--- src/rtl/e_md_ctrl.sv ---
// e_md_ctrl: E-stage sequencer for the shared multiply/divide unit.
// Issues the datapath start pulse, times the operation, generates the
// HI/LO write enables at commit and stalls D around in-flight operations.
module e_md_ctrl #(
    parameter int unsigned MULT_CYCLES = 5,
    parameter int unsigned DIV_CYCLES  = 10
) (
    input  logic       clk,
    input  logic       reset,       // asynchronous, active-low
    input  logic       e_md_valid,
    input  logic [3:0] e_md_op,
    input  logic       e_flush,
    input  logic       d_md_use,
    output logic       start,
    output logic [3:0] dp_op,
    output logic       busy,
    output logic       hi_we,
    output logic       lo_we,
    output logic       wb_sel,
    output logic       done,
    output logic       stall
);

    localparam int unsigned MAX_CYCLES = (MULT_CYCLES > DIV_CYCLES) ? MULT_CYCLES : DIV_CYCLES;
    localparam int unsigned CNT_W      = $clog2(MAX_CYCLES) + 1;

    localparam logic [3:0] OP_MULT  = 4'b0001;
    localparam logic [3:0] OP_MULTU = 4'b0010;
    localparam logic [3:0] OP_DIV   = 4'b0011;
    localparam logic [3:0] OP_DIVU  = 4'b0100;
    localparam logic [3:0] OP_MTHI  = 4'b0101;
    localparam logic [3:0] OP_MTLO  = 4'b0110;

    typedef enum logic {
        IDLE = 1'b0,
        RUN  = 1'b1
    } state_e;

    state_e           state_q, state_d;
    logic [CNT_W-1:0] cnt_q, cnt_d;
    logic [3:0]       dp_op_q, dp_op_d;

    logic is_md_op;
    logic is_div_op;
    logic is_mt_op;
    logic acc_md;
    logic acc_mt;
    logic commit;

    // Decode the E-stage opcode into accepted requests; a flush kills the request outright.
    always_comb begin
        is_md_op  = (e_md_op inside {OP_MULT, OP_MULTU, OP_DIV, OP_DIVU});
        is_div_op = (e_md_op inside {OP_DIV, OP_DIVU});
        is_mt_op  = (e_md_op inside {OP_MTHI, OP_MTLO});
        acc_md    = e_md_valid & is_md_op & ~e_flush;
        acc_mt    = e_md_valid & is_mt_op & ~e_flush;
        commit    = (state_q == RUN) && (cnt_q == CNT_W'(1));
    end

    // Next-state logic: launch from IDLE, count down in RUN, return to IDLE after commit.
    always_comb begin
        // NOTE: every variable gets a default first so no path leaves it unassigned (no latch).
        state_d = state_q;
        cnt_d   = cnt_q;
        dp_op_d = dp_op_q;
        unique case (state_q)
            IDLE: begin
                if (acc_md) begin
                    state_d = RUN;
                    dp_op_d = e_md_op;
                    cnt_d   = is_div_op ? CNT_W'(DIV_CYCLES) : CNT_W'(MULT_CYCLES);
                end
            end
            RUN: begin
                // Requests arriving here are ignored; flushes cannot cancel an issued op.
                cnt_d = cnt_q - CNT_W'(1);
                if (cnt_q == CNT_W'(1)) begin
                    state_d = IDLE;
                end
            end
            default: state_d = IDLE;
        endcase
    end

    // Output decode, forced low while reset is asserted so nothing leaks out during reset.
    always_comb begin
        start  = 1'b0;
        busy   = 1'b0;
        hi_we  = 1'b0;
        lo_we  = 1'b0;
        wb_sel = 1'b0;
        done   = 1'b0;
        if (reset) begin
            if (state_q == IDLE) begin
                start = acc_md;
                hi_we = acc_mt & (e_md_op == OP_MTHI);
                lo_we = acc_mt & (e_md_op == OP_MTLO);
            end else begin
                busy = 1'b1;
                if (commit) begin
                    hi_we  = 1'b1;
                    lo_we  = 1'b1;
                    wb_sel = 1'b1;
                    done   = 1'b1;
                end
            end
        end
        stall = d_md_use & (start | busy);
        dp_op = dp_op_q;
    end

    // State, counter and latched opcode registers with asynchronous active-low reset.
    always_ff @(posedge clk or negedge reset) begin
        if (!reset) begin
            state_q <= IDLE;
            cnt_q   <= '0;
            dp_op_q <= '0;
        end else begin
            // NOTE: non-blocking assignments so all flops update from pre-edge values.
            state_q <= state_d;
            cnt_q   <= cnt_d;
            dp_op_q <= dp_op_d;
        end
    end

endmodule

--- config.mk ---
export PLATFORM = asap7
export DESIGN_NAME = e_md_ctrl
export DESIGN_NICKNAME = d
export VERILOG_FILES = /design/src/rtl/e_md_ctrl.sv
export SDC_FILE = /design/constraint.sdc
export NUM_CORES = 1
export LEC_CHECK = 0
export ABC_CLOCK_PERIOD_IN_PS = 1090
export BUFFER_PORTS_ARGS = -buffer_cell BUFx4_ASAP7_75t_R
export CAP_MARGIN = 0
export CORE_MARGIN = 1
export CORE_UTILIZATION = 45
export CORNER = WC
export CTS_CLUSTER_DIAMETER = 20
export DETAILED_ROUTE_END_ITERATION = 8
export GPL_TIMING_DRIVEN = 0
export PLACE_DENSITY = 0.69
export SLEW_MARGIN = 0
export SYNTH_ARGS = -nofsm -noshare
export SYNTH_HDL_FRONTEND = slang
export SYNTH_SLANG_ARGS = --single-unit
--- constraint.sdc ---
# times in ps, capacitances in fF
create_clock -name clk -period 1090 [get_ports clk]
set_input_delay 109 -clock clk [delete_from_list [all_inputs] [get_ports clk]]
set_output_delay 109 -clock clk [all_outputs]
set_load 2 [all_outputs]
# Word level (Yosys, flattened, before mapping)
# Cells that the tools add are included.
dict set report word_totals {
  register_bits 10
  output_inout_bits 11
  wordCells 44
}
dict set report op_classes {
  n_addsub 1
  n_eq_ne 8
  n_mux 17
  n_bitwise 10
  n_reduce_logical 5
}
# op n
set op_table {}
lappend op_table {{1-bit 2-to-1 mux} 13}
lappend op_table {{4-bit by 3-bit equality test with 1-bit output, second input constant} 3}
lappend op_table {{5-bit one-hot mux with 2 select lines} 1}
lappend op_table {{4-bit by 2-bit equality test with 1-bit output, second input constant} 2}
lappend op_table {{1-bit bitwise AND} 7}
lappend op_table {{5-bit by 1-bit equality test with 1-bit output, second input constant} 1}
lappend op_table {{5-bit 2-to-1 mux} 1}
lappend op_table {{5-bit by 1-bit subtractor with 5-bit output, second input constant} 1}
lappend op_table {{4-bit by 1-bit equality test with 1-bit output, second input constant} 1}
lappend op_table {{4-bit 2-to-1 mux} 1}
lappend op_table {{2-bit nonzero test} 2}
lappend op_table {{4-bit nonzero test} 1}
lappend op_table {{2-bit != test, second input constant} 1}
lappend op_table {{1-bit inverter} 2}
lappend op_table {{1-bit one-hot mux with 2 select lines} 1}
lappend op_table {{2-bit AND reduction} 1}
lappend op_table {{1-bit logical AND} 1}
lappend op_table {{1-bit OR} 1}

# Logic depth before layout (Yosys ltp)
# Gate-level depths: netlist of the first run.
dict set report logic_depth {
  ltp_word 8
  mapped_depth 7
}

# Worst setup path before layout of the first run
# Ideal clock, no wire load.
dict set report synth_path {
  path_type {in2out}
  startpoint {input e_md_op[2]}
  endpoint {output stall}
  t_arrival_ps 308.0
  required_time_ps 981.0
  slack_ps 673.0
  stages 4
  n_path_buf 0
  path_cell_list {OR3x1 AND5x2 OR2x4 AND3x1}
}
dict set report synth_via {
  elab_chain_len 8
  elab_cells_between_ends 11
  cone_classes {eq/ne (4); mux (2); bitwise (4); reduce/logical (1)}
}
# element line_no
set synth_rtl {}
lappend synth_rtl {{from (decl)} 11} ;# input logic [3:0] e_md_op,
lappend synth_rtl {{4-bit by 1-bit equality test with 1-bit output, or another cell as far along} 52} ;# is_md_op = (e_md_op inside {OP_MULT, OP_MULTU, OP_DIV, OP_DIVU});
lappend synth_rtl {{4-bit nonzero test *} 52}
lappend synth_rtl {{1-bit bitwise AND * (2 in a row)} 55} ;# acc_md = e_md_valid & is_md_op & ~e_flush;
lappend synth_rtl {{1-bit 2-to-1 mux *} 94} ;# if (state_q == IDLE) begin
lappend synth_rtl {{1-bit 2-to-1 mux *} 93} ;# if (reset) begin
lappend synth_rtl {{1-bit OR *} 108} ;# stall = d_md_use & (start | busy);
lappend synth_rtl {{1-bit bitwise AND *} 108}
lappend synth_rtl {{to (decl)} 21} ;# output logic stall
# Mark *: on every way between the ends. The rest lies on a longest branch, timed or not.

# Worst setup path in the final report of the first run
dict set report layout_path {
  startpoint {register state_q}
  endpoint {output hi_we}
}
dict set report layout_via {
  elab_chain_len 4
}
# element line_no
set layout_rtl {}
lappend layout_rtl {{from (decl)} 39} ;# state_e state_q, state_d;
lappend layout_rtl {{from (signal assigned)} 120} ;# state_q <= state_d;
lappend layout_rtl {{1-bit logical AND} 57} ;# commit = (state_q == RUN) && (cnt_q == CNT_W'(1));
lappend layout_rtl {{1-bit 2-to-1 mux} 100} ;# if (commit) begin
lappend layout_rtl {{1-bit 2-to-1 mux *} 94}
lappend layout_rtl {{1-bit 2-to-1 mux *} 93}
lappend layout_rtl {{to (decl)} 17} ;# output logic hi_we,
# Marked as above.

==> run_results.csv, run 1 <==
group,metric,value,unit
cts,clk_latency,57,ps
setup_path,required,981,ps
sta,maxSlewViolCount,0,
cells_and_area,final_common_cell,"BUFx4",
floorplanning,fp.dieH,6.54,µm
setup_path,path_class,"reg2out",
sta,fin_crit,517,ps
power_and_ir_drop,switchingPower,15.5,µW
sta,tightest_slew,75.5,ps
synthesis,syn_avg_cell_area,0.129,µm²
floorplanning,start_util,0.479,
setup_path,path_max_fanout,9,
place,io_buffers,19,
global_route,track_usage,0.0521,
synthesis,synth_top_cell_area_share,0.409,
sta,grt_setup_unrepaired,"false",
drt,firstDrtPassIters,3,
global_route,grt_pass1_vias,714,
setup_path,endpoint_kind,"output port",
cts,cts_sinks,10,
sta,hold_viol,0,
synthesis,ys_async_sr_fraction,1.00,
synthesis,synth.distinct_cells,22,
cts,cts_setup_buffers,0,
cells_and_area,layout_common_cells,"BUFx4, INVx1, DFFASRHQNx1, TIEHIx1, AND3x1",
sta,finalCritPeriodShare,0.474,
sta,relSlewSlack,0.764,
cts,cts_inserted_buffers,3,
worst_hold_path,hp-class,"in2async",
place,hpwl,135,µm
cts,root_buffer,"BUFx2",
synthesis,synth_cells,72,
synthesis,synth_seq_cells,10,
synthesis,synth_area,9.27,µm²
setup_path,cp-start-kind,"register",
drt,drt_iter0_drc,1,
cts,holdBufCountCts,0,
synthesis,synth_top_cell_by_area,"DFFASRHQNx1",
power_and_ir_drop,switching_share,0.349,
drt,drt-m2-wl,64,µm
power_and_ir_drop,seqPwrFrac,0.348,
drt,ant_nets,0,
sta,setup_viol,0,
floorplanning,dieArea,42.8,µm²
power_and_ir_drop,power,44.4,µW
cells_and_area,layout-drive-gt1-share,0.388,
cts,cts_resized,0,
global_route,grt_overflow,0,
sta,fin_setup_tns,0,ps
power_and_ir_drop,vdd_drop_max,1.09,mV
sta,hold_ws,54.0,ps
drt,drt-wirelength-per-cell,1.22,µm
drt,vias_per_cell,5.43,
power_and_ir_drop,clkPwrFrac,0.109,
cts,h-tree-depth,1,
drt,m3WireLength,76,µm
power_and_ir_drop,p_int,28.8,µW
drt,vias,733,
cts,path_clk_slew,28,ps
global_route,grt_max_degree,18,
floorplanning,core,19.4,µm²
drt,m4_length,14,µm
synthesis,ys.flop_type,"DFFASRHQNx1",
drt,routed_wl,165,µm
cts,clockBufferDepth,2,
floorplanning,io-pin-count,20,
synthesis,ys_warn_count,1,
sta,finalClockSkew,3.73,ps
power_and_ir_drop,combPwrFrac,0.543,
run,cap_violations,0,
outcome,status,"completed",
cells_and_area,nNetsFinal,114,
cts,cts_tree,"done",
global_route,grt_pass1_wl,287,µm
sta,fmax,1930,MHz
floorplanning,die_w,6.54,µm
setup_path,arrival,408,ps
synthesis,synthTopCellsByArea,"DFFASRHQNx1, AND3x1, INVx1",
power_and_ir_drop,power_density,3480,nW/µm²
power_and_ir_drop,p_leak,0.147,µW
floorplanning,rows,16,
cells_and_area,antenna_cells,0,
cells_and_area,area_growth,37.6,%
synthesis,ys_seq_area_frac,0.409,
drt,drc,0,
cells_and_area,utilization,0.659,
place,globalplace.congestion,0.508,
==> path summary, 6_finish.rpt <==
| kind | startpoint | to | slack [ps] | cells past startpoint |
|---|---|---|---|---|
| min | reset | cnt_q[1] | 54 | 1 |
| max reg2reg | state_q | cnt_q[3] | 718 | 7 |
| max | state_q | hi_we | 573 | 6 |
| max in group asynchronous | reset | dp_op[1] | 1014 | 1 |
| min in group clk | cnt_q[2] | cnt_q[2] | 89 | 1 |
| min reg2reg | cnt_q[2] | cnt_q[2] | 89 | 1 |
==> cell usage after synthesis (2+ instances only) <==
library cell and count:
INVx1 14, DFFASRHQNx1 10, AND3x1 9, AO21x1 6
AND2x2 4, AO32x1 3, BUFx2 3, NOR2x1 3
OA21x2 3, OR3x1 3, OA211x2 2, OAI21x1 2
==> critical path, stage by stage (launching register included) <==
cell	delay, ps
DFFASRHQNx1	87
BUFx3	46
NOR2x1	29
AND5x1	80
AO32x1	47
BUFx2	27
BUFx4	34
==> kinds of logic after synthesis <==
group,synth area share
compound gates,0.200
buf+inv,0.115
flops,0.409
other cells,0.00472
simple gates,0.272
==> sequential cells by signal, indices dropped and copies added (netlist names) <==
| name | flops |
|---|---|
| cnt_q | 5 |
| dp_op | 4 |
| state_q | 1 |
==> metal layers <==
layer / GRT usage / part of all wire
M2: 0.109 / 0.39
M3: 0.100 / 0.46
M4: 0.0210 / 0.085
M5: 0.0256 / 0.061
M6: 0 / 0
M7: 0 / 0
==> area by class of cell <==
cell class | instances | area (µm²)
tap | 32 | 0.933
inverter | 14 | 0.612
multi-input combinational | 42 | 4.37
fill | 110 | 6.60
sequential | 10 | 3.79
clock buffer | 3 | 0.219
buffer | 5 | 0.452
timing repair buffer | 19 | 1.94
tie | 10 | 0.437
==> stage by stage <==
step                cell area (µm²)  worst slack, ps  instances
finish                         12.8              573        135
CTS                            12.8              572        135
floorplan                      9.67              673         81
global placement               12.5              591        132
detailed placement             12.5              590        132
global route                   12.8              559        135
==> power by group through the flow <==
stage               clock (µW)  combinational [µW]  sequential (µW)
finish                    4.85                24.1             15.5
detailed placement           0                24.2             15.7
global route              5.31                25.3             15.7
CTS                       4.98                24.3             15.5
global placement             0                24.1             15.6
floorplan                    0                18.2             15.3
(Power assumes the default switching activity.)
==> run 2, diff against run 1 <==
--- a/config.mk
+++ b/config.mk
@@ -5,7 +5,7 @@
 export SDC_FILE = /design/constraint.sdc
 export NUM_CORES = 1
 export LEC_CHECK = 0
-export ABC_CLOCK_PERIOD_IN_PS = 1090
+export ABC_CLOCK_PERIOD_IN_PS = 530
 export BUFFER_PORTS_ARGS = -buffer_cell BUFx4_ASAP7_75t_R
 export CAP_MARGIN = 0
 export CORE_MARGIN = 1
==> constraint.sdc (replaced) <==
# times in ps, capacitances in fF
create_clock -name clk -period 530 [get_ports clk]
set_input_delay 53 -clock clk [delete_from_list [all_inputs] [get_ports clk]]
set_output_delay 53 -clock clk [all_outputs]
set_load 2 [all_outputs]
==> run 2 against run 1 <==
Largest power group unchanged. Sequential power grew 110%. Global-route usage is essentially flat. Clock power grew 110%. Routed wire length is the same. Sequential cell count is the same. Hold slack lost 33 ps. First-iteration DRC count is the same. Clock skew is essentially flat. Setup slack lost 500 ps. Core utilization grew 0.38 points. Clock-buffer cell count is the same. Critical endpoint unchanged. Non-clock buffer count grew 1.
==> run_results.csv, run 2 (synthesized netlist as in run 1, its figures left out) <==
group,metric,value,unit
outcome,status,"completed",
sta,finalClockSkew,3.71,ps
setup_path,cp-start-kind,"register",
floorplanning,fp.dieH,6.54,µm
cts,cts_sinks,10,
drt,ant_nets,0,
drt,drc,0,
floorplanning,core,19.4,µm²
cts,cts_setup_buffers,0,
cells_and_area,instances_no_fill,136,
sta,fin_crit,461,ps
setup_path,cpPeakStageDelay,87,ps
power_and_ir_drop,vdd_drop_max,2.23,mV
sta,hold_viol,0,
setup_path,r2r_slack,158,ps
place,placed_area,12.5,µm²
cells_and_area,fin_area,12.8,µm²
drt,firstDrtPassIters,3,
cts,path_clk_slew,28,ps
floorplanning,dieArea,42.8,µm²
global_route,grt_pass1_vias,724,
place,globalplace.congestion,0.508,
cts,h-tree-depth,1,
cells_and_area,layout-drive-gt1-share,0.394,
setup_path,reg2reg_from,"state_q",
cells_and_area,nNetsFinal,115,
floorplanning,io-pin-count,20,
drt,vias,737,
setup_path,reg2regPathDepth,7,
place,io_buffers,19,
place,place_inst,132,
global_route,track_usage,0.0523,
setup_path,path_max_fanout,9,
setup_path,required,477,ps
drt,routed_wl,165,µm
cells_and_area,largest-register,"cnt_q",
floorplanning,start_util,0.479,
sta,relSlewSlack,0.764,
run,cap_violations,0,
setup_path,endpoint,"hi_we",
cts,root_buffer,"BUFx2",
power_and_ir_drop,p_leak,0.148,µW
setup_path,r2r_end,"cnt_q[3]",
place,hpwl,135,µm
sta,tightest_slew,75.5,ps
setup_path,slowest_stage,"DFFASRHQNx1",
sta,grt_setup_unrepaired,"false",
drt,vias_per_cell,5.42,
cells_and_area,layout_common_cells,"BUFx4, INVx1, DFFASRHQNx1, TIEHIx1, AND3x1",
cts,clk_latency,57,ps
floorplanning,rows,16,
global_route,grt_max_degree,18,
cells_and_area,area_growth,38.4,%
cells_and_area,largest_reg_flops,5,
sta,fin_setup_tns,0,ps
sta,maxSlewViolCount,0,
sta,setup_viol,0,
cts,cts_tree,"done",
global_route,grt_pass1_wl,288,µm
power_and_ir_drop,power_density,7120,nW/µm²
cts,cts_inserted_buffers,3,
drt,drt-wirelength-per-cell,1.21,µm
cts,clockBufferDepth,2,
setup_path,cp-startpoint,"state_q",
sta,fmax,2170,MHz
drt,drt_iter0_drc,1,
floorplanning,die_w,6.54,µm
worst_hold_path,hp-class,"in2async",
cts,cts_resized,0,
setup_path,arrival,408,ps
global_route,grt_overflow,0,
sta,finalCritPeriodShare,0.870,
cells_and_area,n_fill_cell,110,
cells_and_area,final_common_cell,"BUFx4",
cells_and_area,antenna_cells,0,
setup_path,path_class,"reg2out",
setup_path,path_cells,"BUFx3 -> NOR2x1 -> AND5x1 -> AO32x1 -> BUFx2 -> BUFx4",
setup_path,endpoint_kind,"output port",
-- run 2: cell count changes in the layout (fill, tap and decap cells not counted) --
cell | previous run | this run
BUFx2 | 6 | 7
-- run 2: per-layer routing --
metal	up-vias	wire length, µm	GRT usage	part of all wire
M1	297	-	-	-
M2	385	64	0.109	0.39
M3	39	75	0.0995	0.45
M4	16	14	0.0210	0.085
M5	0	11	0.0277	0.067
M6	0	0	0	0
M7	-	0	0	0
-- run 2: worst min-delay path by stage --
stage | startpoint | to | slack (ps) | cells past startpoint
floorplan | reset | cnt_q[0] | 25 | 0
global placement | reset | cnt_q[1] | 64 | 1
detailed placement | reset | cnt_q[1] | 64 | 1
CTS | reset | cnt_q[1] | 21 | 2
global route | reset | cnt_q[1] | 20 | 2
finish | reset | cnt_q[1] | 21 | 2
-- run 2: through the flow --
stage                     power [µW]  setup slack [ps]  utilization  hold WS (ps)
after detailed placement        81.8               138        0.648          63.9
after global placement          81.5               137        0.648          64.0
after global routing            95.3              55.1        0.663          20.2
after CTS                       91.9              67.9        0.663          20.9
after floorplan                 68.8               175            -          24.8
final                           91.3              68.9        0.663          20.7
-- run 2: repair_timing --
item | 4_1_cts | 5_1_grt
setup endpoints to repair | 0 | 0
hold buffers | 1 | 0
hold endpoints to repair | 10 | 0
-- run 2: layout make-up --
class | count | area, µm² | area share
multi-input combinational | 42 | 4.37 | 0.341
sequential | 10 | 3.79 | 0.295
clock buffer | 3 | 0.219 | 0.0170
inverter | 14 | 0.612 | 0.0477
timing repair buffer | 20 | 2.01 | 0.157
tap | 32 | 0.933 | 0.0727
buffer | 5 | 0.452 | 0.0352
tie | 10 | 0.437 | 0.0341
-- run 2: critical path, delay by kind of cell, from the launching register on --
family	cells	cell delay, ps
AO/OA/AOI/OAI	1	47
buffers and inverters	3	107
flip-flops	1	87
AND/OR/NAND/NOR	2	109
-- run 2: where the power goes --
part,internal [µW],switching [µW],leakage [µW]
Clock,4.52,5.45,0.00283
Combinational,27.7,21.7,0.123
Sequential,27.0,4.75,0.0228
Total,59.2,31.9,0.148
